<file path="config.mk">
export PLATFORM = asap7
export DESIGN_NAME = zdet_stream_scheduler_flat
export DESIGN_NICKNAME = d
export VERILOG_FILES = /design/src/rtl/zdet_stream_scheduler_pkg.sv /design/src/rtl/zdet_stream_scheduler_if.sv /design/src/rtl/zdet_stream_scheduler_model.sv /design/src/rtl/zdet_stream_scheduler.sv /design/src/flat_wrapper.sv
export SDC_FILE = /design/constraint.sdc
export NUM_CORES = 1
export LEC_CHECK = 0
export BUFFER_PORTS_ARGS = -buffer_cell BUFx2_ASAP7_75t_R
export CAP_MARGIN = 20
export CORE_ASPECT_RATIO = 1.4
export CORE_MARGIN = 0.5
export CORE_UTILIZATION = 35
export CORNER = WC
export CTS_CLUSTER_DIAMETER = 10
export DETAILED_ROUTE_END_ITERATION = 10
export PLACE_DENSITY = 0.59
export SKIP_CTS_REPAIR_TIMING = 1
export SLEW_MARGIN = 20
export SYNTH_ARGS = -nofsm -noshare
export SYNTH_HDL_FRONTEND = slang
export SYNTH_SLANG_ARGS = --single-unit
</file>
<file path="constraint.sdc">
# times in ps, capacitances in fF
create_clock -name clk -period 920 [get_ports clk]
set_clock_uncertainty 20 [all_clocks]
set_input_delay 184 -clock clk [delete_from_list [all_inputs] [get_ports clk]]
set_output_delay 184 -clock clk [all_outputs]
set_load 1 [all_outputs]
</file>
<file path="src/rtl/zdet_stream_scheduler_pkg.sv">
// Shared types and constants for the z-detector stream scheduler.
package zdet_pkg;

    localparam int REQ_N = 2;

    typedef enum logic [1:0] {
        IDLE  = 2'd0,
        RST   = 2'd1,
        SHIFT = 2'd2,
        DONE  = 2'd3
    } sched_state_t;

    typedef enum logic [2:0] {
        A = 3'd0,
        B = 3'd1,
        C = 3'd2,
        D = 3'd3,
        E = 3'd4
    } det_state_t;

endpackage

</file>
<file path="src/rtl/zdet_stream_scheduler_if.sv">
// Requester-side bus of the scheduler: level requests, frames, grant, result.
interface zdet_stream_scheduler_if #(
    parameter int WIDTH = 8,
    parameter int CNT_W = $clog2(WIDTH + 1)
);
    import zdet_pkg::*;

    logic [REQ_N-1:0] req;
    logic [WIDTH-1:0] data0;
    logic [WIDTH-1:0] data1;
    logic [REQ_N-1:0] gnt;
    logic             done;
    logic             done_id;
    logic [CNT_W-1:0] zcount;

    modport master (output req, data0, data1, input gnt, done, done_id, zcount);
    modport slave  (input req, data0, data1, output gnt, done, done_id, zcount);

endinterface

</file>
<file path="src/rtl/zdet_stream_scheduler_model.sv">
// 5-state Moore pattern detector with synchronous reset; z is high in D and E.
// state | meaning
// A     | reset / waiting for first 1
// B     | one 1 seen
// C     | recovering after D on a 1
// D     | 1,1,0 seen (z=1)
// E     | 1,1 seen (z=1)
module zdet_model
    import zdet_pkg::*;
(
    input  logic clk,
    input  logic det_rst,
    input  logic x,
    output logic z
);

    det_state_t r_state;

    // Next-state transitions; det_rst forces A on the clock edge.
    always_ff @(posedge clk) begin
        if (det_rst) begin
            r_state <= A;
        end else begin
            case (r_state)
                A:       r_state <= x ? B : A;
                B:       r_state <= x ? E : B;
                C:       r_state <= x ? B : C;
                D:       r_state <= x ? C : B;
                E:       r_state <= x ? E : D;
                default: r_state <= A;
            endcase
        end
    end

    assign z = (r_state == D) || (r_state == E);

endmodule

</file>
<file path="src/rtl/zdet_stream_scheduler.sv">
// Round-robin scheduler that serialises frames into a shared z-detector and
// returns the number of z-high samples per frame.
// Build option: define ZDET_INTERNAL_EN to use an internal zdet_model instead
// of the z port (x and det_rst ports are driven the same either way).
// state | meaning
// IDLE  | waiting for a request; winner chosen and frame latched on exit
// RST   | one-cycle grant, detector held in reset
// SHIFT | WIDTH cycles driving x LSB first, z summed from the second cycle
// DONE  | final z sample added, done pulse with result
module zdet_stream_scheduler
    import zdet_pkg::*;
#(
    parameter int WIDTH = 8,
    parameter int CNT_W = $clog2(WIDTH + 1)
) (
    input  logic                   clk,
    input  logic                   resetn,
    zdet_stream_scheduler_if.slave bus,
    output logic                   det_rst,
    output logic                   x,
    input  logic                   z
);

    localparam int IDX_W = (WIDTH > 1) ? $clog2(WIDTH) : 1;
    localparam logic [IDX_W-1:0] LAST_IDX = IDX_W'(WIDTH - 1);
    localparam logic [1:0] ST_IDLE  = IDLE;
    localparam logic [1:0] ST_RST   = RST;
    localparam logic [1:0] ST_SHIFT = SHIFT;
    localparam logic [1:0] ST_DONE  = DONE;

    logic [1:0]       r_state;
    logic             r_id;
    logic             r_last_gnt;
    logic [WIDTH-1:0] r_shreg;
    logic [IDX_W-1:0] r_bit_rem;
    logic [CNT_W-1:0] r_cnt;
    logic [CNT_W-1:0] r_zcount;

    logic             w_z;
    logic             w_win;
    logic             w_first;
    logic [CNT_W-1:0] w_sum;

`ifdef ZDET_INTERNAL_EN
    logic w_z_int;

    zdet_model u_det (
        .clk     (clk),
        .det_rst (det_rst),
        .x       (x),
        .z       (w_z_int)
    );

    assign w_z = w_z_int;
`else
    assign w_z = z;
`endif

    // Sole requester wins; on a tie the one not granted last time wins.
    assign w_win   = bus.req[1] & (~bus.req[0] | ~r_last_gnt);
    assign w_first = (r_bit_rem == LAST_IDX);
    assign w_sum   = (r_cnt == {CNT_W{1'b1}}) ? r_cnt
                                              : r_cnt + {{(CNT_W-1){1'b0}}, w_z};

    // Sequencer: arbitration, frame shift-out and z accumulation.
    always_ff @(posedge clk or negedge resetn) begin
        if (!resetn) begin
            r_state    <= ST_IDLE;
            r_id       <= 1'b0;
            r_last_gnt <= 1'b1;
            r_shreg    <= '0;
            r_bit_rem  <= '0;
            r_cnt      <= '0;
            r_zcount   <= '0;
        end else begin
            case (r_state)
                ST_IDLE: begin
                    if (|bus.req) begin
                        r_state    <= ST_RST;
                        r_id       <= w_win;
                        r_last_gnt <= w_win;
                        r_shreg    <= w_win ? bus.data1 : bus.data0;
                        r_cnt      <= '0;
                        r_bit_rem  <= LAST_IDX;
                    end
                end
                ST_RST: begin
                    r_state <= ST_SHIFT;
                end
                ST_SHIFT: begin
                    r_shreg <= r_shreg >> 1;
                    if (!w_first) begin
                        r_cnt <= w_sum;
                    end
                    if (r_bit_rem == '0) begin
                        r_state <= ST_DONE;
                    end else begin
                        r_bit_rem <= r_bit_rem - 1'b1;
                    end
                end
                ST_DONE: begin
                    r_cnt    <= w_sum;
                    r_zcount <= w_sum;
                    r_state  <= ST_IDLE;
                end
                default: r_state <= ST_IDLE;
            endcase
        end
    end

    assign bus.gnt     = (r_state == ST_RST) ? (r_id ? 2'b10 : 2'b01) : 2'b00;
    assign bus.done    = (r_state == ST_DONE);
    assign bus.done_id = r_id;
    // The DONE-cycle result includes the sample taken in that cycle.
    assign bus.zcount  = (r_state == ST_DONE) ? w_sum : r_zcount;
    assign det_rst     = ~resetn | (r_state == ST_RST);
    assign x           = (r_state == ST_SHIFT) & r_shreg[0];

endmodule

</file>
<file path="src/flat_wrapper.sv">
// flat-port wrapper written by rule: the top's interface ports become plain ports
module zdet_stream_scheduler_flat import zdet_pkg::*;
#(
    parameter int WIDTH = 8,
    parameter int CNT_W = $clog2(WIDTH + 1)
)
  (clk, resetn, det_rst, x, z, bus_req, bus_data0, bus_data1, bus_gnt, bus_done, bus_done_id, bus_zcount);
  zdet_stream_scheduler_if #(.WIDTH(WIDTH), .CNT_W(CNT_W)) bus_i ();
  input  logic clk;
  input  logic resetn;
  output logic det_rst;
  output logic x;
  input  logic z;
  input wire logic [$bits(bus_i.req)-1:0] bus_req;
  input wire logic [$bits(bus_i.data0)-1:0] bus_data0;
  input wire logic [$bits(bus_i.data1)-1:0] bus_data1;
  output wire logic [$bits(bus_i.gnt)-1:0] bus_gnt;
  output wire logic [$bits(bus_i.done)-1:0] bus_done;
  output wire logic [$bits(bus_i.done_id)-1:0] bus_done_id;
  output wire logic [$bits(bus_i.zcount)-1:0] bus_zcount;
  assign bus_i.req = bus_req;
  assign bus_i.data0 = bus_data0;
  assign bus_i.data1 = bus_data1;
  assign bus_gnt = bus_i.gnt;
  assign bus_done = bus_i.done;
  assign bus_done_id = bus_i.done_id;
  assign bus_zcount = bus_i.zcount;
  zdet_stream_scheduler #(.WIDTH(WIDTH), .CNT_W(CNT_W)) u_core (.clk(clk), .resetn(resetn), .bus(bus_i), .det_rst(det_rst), .x(x), .z(z));
endmodule
</file>
==> results of run 1 <==
[registers in the layout, indices dropped and copies added (netlist names)]
signal and flops:
u_core.bus.done_id 1, u_core.r_bit_rem 3, u_core.r_cnt 4, u_core.r_last_gnt 1, u_core.r_shreg 8, u_core.r_state 2
u_core.r_zcount 4
[worst max-delay path, stage by stage (launching register included)]
cell	delay, ps
DFFASRHQNx1	147
INVx1	87
NAND2x1	96
NOR2x1	35
BUFx2	37
[final timing paths]
| path | startpoint | endpoint | slack (ps) | depth (start not counted) |
|---|---|---|---|---|
| max | u_core.r_state[1]$_DFFE_PN0P_ | x | 241 | 4 |
| min | u_core.r_cnt[1]$_DFFE_PN0P_ | u_core.r_cnt[1]$_DFFE_PN0P_ | 69 | 1 |
| max reg2reg | u_core.r_state[1]$_DFFE_PN0P_ | u_core.r_bit_rem[1]$_DFFE_PN0P_ | 449 | 4 |
| min reg2reg | u_core.r_cnt[1]$_DFFE_PN0P_ | u_core.r_cnt[1]$_DFFE_PN0P_ | 69 | 1 |
| max in group asynchronous | resetn | u_core.r_last_gnt$_DFFE_PN1P_ | 681 | 1 |
| min in group asynchronous | resetn | u_core.r_zcount[1]$_DFF_PN0_ | 110 | 1 |
[power by group]
group	internal (mW)	total, mW	switching (mW)
logic	0.0308	0.0613	0.0304
clock network	0.00346	0.0100	0.00657
registers	0.0380	0.0511	0.0130
[cell usage after synthesis, drive strengths merged (3+ instances only)]
library cell and instances:
DFFASRHQN 23, AO21 16, INV 13, AOI21 11, OA211 10, OA21 10, BUF 9, AND3 8
NAND2 8, AND2 5, OAI22 5, NOR2 4, AO32 3, OAI21 3
[per-stage QoR]
step	power [mW]	std cells	utilization (%)
after floorplan	0.106	159	-
after global placement	0.113	244	44.1
after detailed placement	0.114	244	44.1
after CTS	0.124	248	44.6
after global routing	0.128	248	44.6
final	0.122	248	44.6
[area by class of cell]
type / count / area, um^2 / area share (%)
well taps: 64 / 1.87 / 7.72
flip-flops and latches: 23 / 8.72 / 36.1
repair buffers: 30 / 2.19 / 9.05
tie cells: 23 / 1.01 / 4.16
inverters: 13 / 0.583 / 2.41
clock buffers: 4 / 0.292 / 1.21
multi-input cells: 91 / 9.51 / 39.3
[per-layer routing]
| layer | GRT usage [%] | part of all wire, % | up-vias |
|---|---|---|---|
| M7 | 0 | 0 | - |
| M6 | 0 | 0 | 0 |
| M5 | 2.20 | 2.6 | 0 |
| M4 | 1.63 | 4.9 | 12 |
| M3 | 14.4 | 56 | 54 |
| M2 | 13.7 | 36 | 805 |
| M1 | - | - | 558 |
[cells in the final DEF (no fill, tap or decap)]
cell / Yosys / routed
OA211x2: 10 / 10
AND3x1: 8 / 8
OA21x2: 10 / 10
XOR2x2: 1 / 1
TIEHIx1: 1 / 23
DFFASRHQNx1: 23 / 23
OR2x2: 1 / 1
NOR2x1: 4 / 4
AOI21x1: 11 / 11
AO32x1: 3 / 3
AO21x1: 16 / 16
BUFx2: 5 / 34
NAND2x1: 8 / 8
AOI211x1: 2 / 2
AND5x1: 1 / 1
OR3x1: 1 / 1
OR5x1: 1 / 1
OAI22x1: 5 / 5
INVx2: 1 / 1
AND4x1: 1 / 1
INVx1: 12 / 12
OAI21x1: 3 / 3
AND2x2: 5 / 5
[cell families (layout without fill, tap and decap cells)]
logic type | Yosys count | in the layout
other cells | 1 | 23
simple gates | 30 | 30
compound gates | 60 | 60
xor+xnor | 1 | 1
flops | 23 | 23
buf+inv | 22 | 47
==> impl_metrics.csv, run 1 <==
group,metric,value,unit
status,status,"complete, no violations",
global_routing,overflow,0,
pwr,p_leak,205,nW
sta,worst_pin_slew,191,ps
die,die_x,7.34,um
synth,syn_avg_cell_area,0.144,um^2
routing,wl,350,um
clock_network,cts_max_path_buffers,2,
critical_path,cp_max_fo,11,
job,max-cap-violations,0,
synth,yosysWarnings,1,
routing,wl_m2,127,um
layout,nets,206,
synth,synth_top_area_share,44.3,%
placed_design,place_area,23.9,um^2
sta,fmax,1470,MHz
die,ios,31,
routing,wl_m4,17,um
clock_network,cts_tree,"done",
critical_path,required,716,ps
routing,m3_length,196,um
sta,finalCriticalPeriod,679,ps
routing,ant_nets,0,
die,start_util,36.4,%
global_routing,grt_start_max_net_pins,25,
pwr,ir_drop,0.748,mV
placed_design,dp_hpwl,283,um
sta,finalHoldViolCount,0,
routing,dr.first_iter.drc_count,42,
synth,syn_inst,137,
global_routing,grt_first_pass_wirelength,608,um
sta,grt_setup_unrepaired,"false",
global_routing,track_usage,6.60,%
synth,synth_comb_area_leader,"compound AO/OA/AOI/OAI gates",
clock_network,path_clk_slew,58,ps
layout,drive_above_1_share,33.7,%
synth,synth-simple-area-share,13.7,%
layout,antenna_cells,0,
routing,dr.pass1.iters,3,
sta,finalCritPeriodShare,73.8,%
placed_design,gp_congestion,0.521,
placed_design,port_buffers,30,
synth,ys_seq_elements,23,
placed_design,pre_cts_ws,315,ps
die,core_area,54.1,um^2
clock_network,clkLatencyLatePin,70,ps
routing,drc_errors,0,
die,chipHeight,9.87,um
synth,synthDistinctLibCells,25,
sta,setup_viol,0,
synth,synth-compound-area-share,33.8,%
synth,synth_area,19.7,um^2
die,rows,32,
synth,synthTopCellsByArea,"DFFASRHQNx1 (44%), AO21x1 (7.1%), AOI21x1 (6.5%)",
critical_path,path_class,"flip-flop to primary output",
synth,yosys.area.top_type,"DFFASRHQNx1",
sta,setup_ws,241,ps
critical_path,critPathCaptureType,"primary output",
routing,vias_per_cell,5.76,
routing,wl_per_cell,1.41,um
synth,yosys.area_share.xor_xnor,0.815,%
sta,finalMaxSlewViolations,0,
synth,synth_flop_cell,"DFFASRHQNx1",
global_routing,grt_pass1_vias,1429,
synth,async_reset_ff_share,100,%
sta,maxSlewHeadroom,40.2,%
synth,ys_seq_area_share,44.3,%
clock_network,cts_sinks,23,
clock_network,ctsHtreeMaxLevel,1,
layout,area_growth,22.7,%
layout,nFillCells,301,
critical_path,cp.arrival,475,ps
sta,fin_setup_tns,0,ps
critical_path,worstSetupStartpointType,"flip-flop",
sta,hold_slack,69.2,ps
worst_hold_path,hold_class,"flip-flop to flip-flop",
die,dieArea,72.4,um^2
routing,dr_total_vias,1429,
layout,stdcell_area,24.2,um^2
clock_network,cts_root_buf,"BUFx2",
synth,synth-adder-area-share,0,%
pwr,powerDensity,5070,nW/um^2
clock_network,numCtsBuffers,3,
(Power assumes the default switching activity.)
==> inputs of run 2 (changes only) <==
clock period = 693 ps   (was 920 ps; I/O delays follow)
==> impl_metrics.csv, run 2 (synthesized netlist as in run 1, its figures left out) <==
group,metric,value,unit
critical_path,cp.arrival,444,ps
status,status,"complete, no violations",
clock_network,cts_tree,"done",
layout,stdcell_area,24.2,um^2
critical_path,cpPeakStageDelay,180,ps
sta,finalCritPeriodShare,86.9,%
clock_network,ctsHtreeMaxLevel,1,
pwr,ir_drop,1.24,mV
sta,grt_setup_unrepaired,"false",
critical_path,critPathCaptureType,"primary output",
global_routing,grt_pass1_vias,1494,
job,max-cap-violations,0,
sta,fmax,1660,MHz
critical_path,cp_max_fo,16,
die,ios,31,
routing,vias_per_cell,5.59,
sta,finalCriticalPeriod,602,ps
critical_path,crit_slowest_cell,"DFFASRHQNx1",
layout,top_register,"u_core.r_shreg",
global_routing,grt_first_pass_wirelength,633,um
clock_network,cts_sinks,23,
routing,dr_total_vias,1393,
pwr,combPwrFrac,51.2,%
routing,dr.pass1.iters,3,
die,die_x,7.34,um
critical_path,required,534,ps
layout,final_cell_mix,"BUFx2 (35), DFFASRHQNx1 (23), TIEHIx1 (23)",
placed_design,place_area,23.9,um^2
worst_hold_path,hold_class,"input pin to async pin",
layout,nets,207,
sta,maxSlewHeadroom,37.0,%
placed_design,port_buffers,30,
critical_path,crit_top_cell,"NOR2x1",
pwr,powerDensity,6730,nW/um^2
pwr,p_int,0.0965,mW
layout,final_common_cell,"BUFx2",
critical_path,path_class,"flip-flop to primary output",
routing,wl,357,um
clock_network,cts_max_path_buffers,2,
routing,wl_per_cell,1.43,um
layout,drive_above_1_share,34.1,%
pwr,p_sw,0.0665,mW
pwr,p_leak,206,nW
die,rows,32,
sta,finalHoldViolCount,0,
clock_network,clkLatencyLatePin,71,ps
placed_design,dp_hpwl,287,um
global_routing,overflow,0,
placed_design,gp_congestion,0.501,
clock_network,cts_root_buf,"BUFx2",
die,core_area,54.1,um^2
sta,setup_viol,0,
layout,nFillCells,288,
clock_network,numCtsBuffers,3,
sta,fin_setup_tns,0,ps
routing,ant_nets,0,
pwr,p_seq_share,40.5,%
die,dieArea,72.4,um^2
critical_path,path_cells,"NOR2x1 > NOR2x1 > AO21x1 > BUFx2",
routing,dr.first_iter.drc_count,39,
critical_path,reg2reg_slack,251,ps
pwr,p_sw_share,40.7,%
die,start_util,36.4,%
layout,antenna_cells,0,
sta,worst_pin_slew,202,ps
critical_path,worstSetupStartpointType,"flip-flop",
pwr,clkPwrFrac,8.2,%
layout,largestRegisters,"u_core.r_shreg (8), u_core.r_cnt (4), u_core.r_zcount (4)",
die,chipHeight,9.87,um
global_routing,track_usage,6.88,%
sta,finalMaxSlewViolations,0,
global_routing,grt_start_max_net_pins,25,
layout,area_growth,23.1,%
layout,largest_reg_flops,8,
clock_network,path_clk_slew,58,ps
routing,drc_errors,0,
run 2: cell count changes in the layout (fill, tap and decap cells not counted), sizes merged:
cell  change
BUF       +1
run 2: worst paths after layout:
path | from | to | cells past startpoint
max reg2reg | u_core.r_state[0]$_DFFE_PN0P_ | u_core.r_cnt[2]$_DFFE_PN0P_ | 4
max in group asynchronous | resetn | u_core.r_last_gnt$_DFFE_PN1P_ | 1
min reg2reg | u_core.r_cnt[1]$_DFFE_PN0P_ | u_core.r_cnt[1]$_DFFE_PN0P_ | 1
min in group clk | u_core.r_cnt[1]$_DFFE_PN0P_ | u_core.r_cnt[1]$_DFFE_PN0P_ | 1
min | resetn | u_core.r_zcount[1]$_DFF_PN0_ | 1
max | u_core.r_state[0]$_DFFE_PN0P_ | bus_zcount[2] | 4
run 2: worst max-delay path: cells and delay by family (launching register included):
| family | cells | cell delay [ps] |
|---|---|---|
| compound gates | 1 | 33 |
| flops | 1 | 180 |
| simple gates | 2 | 124 |
| buf+inv | 1 | 31 |
run 2: power groups by stage:
stage / combinational [mW] / sequential (mW) / clock, mW
final: 0.0836 / 0.0661 / 0.0134
after global routing: 0.0891 / 0.0676 / 0.0149
after floorplan: 0.0792 / 0.0611 / 0
after global placement: 0.0834 / 0.0668 / 0
after CTS: 0.0848 / 0.0662 / 0.0138
after detailed placement: 0.0846 / 0.0672 / 0
run 2: per-stage QoR:
stage	total power [mW]	util, %	instances	setup slack, ps	hold WS [ps]
global route	0.172	44.8	249	69.7	61.0
CTS	0.165	44.8	249	91.3	63.4
detailed placement	0.152	44.2	245	181	71.7
global placement	0.150	44.2	245	184	69.2
finish	0.163	44.8	249	90.8	64.6
floorplan	0.140	-	159	255	64.2
run 2: area by class of cell:
class                   instances  area, um^2  share of cell area (%)
well taps                      64        1.87                    7.70
repair buffers                 31        2.26                    9.33
flip-flops and latches         23        8.72                    36.0
multi-input cells              91        9.51                    39.2
clock buffers                   4       0.292                    1.20
inverters                      13       0.583                    2.41
tie cells                      23        1.01                    4.15
run 2: routing by layer:
layer / track usage (%) / up-vias / part of all wire [%] / wire length [um]
M1: - / 560 / - / -
M2: 14.1 / 773 / 36 / 130
M3: 15.2 / 48 / 56 / 201
M4: 1.63 / 12 / 4.5 / 16
M5: 2.32 / 0 / 2.5 / 9
M6: 0 / 0 / 0 / 0
M7: 0 / - / 0 / 0
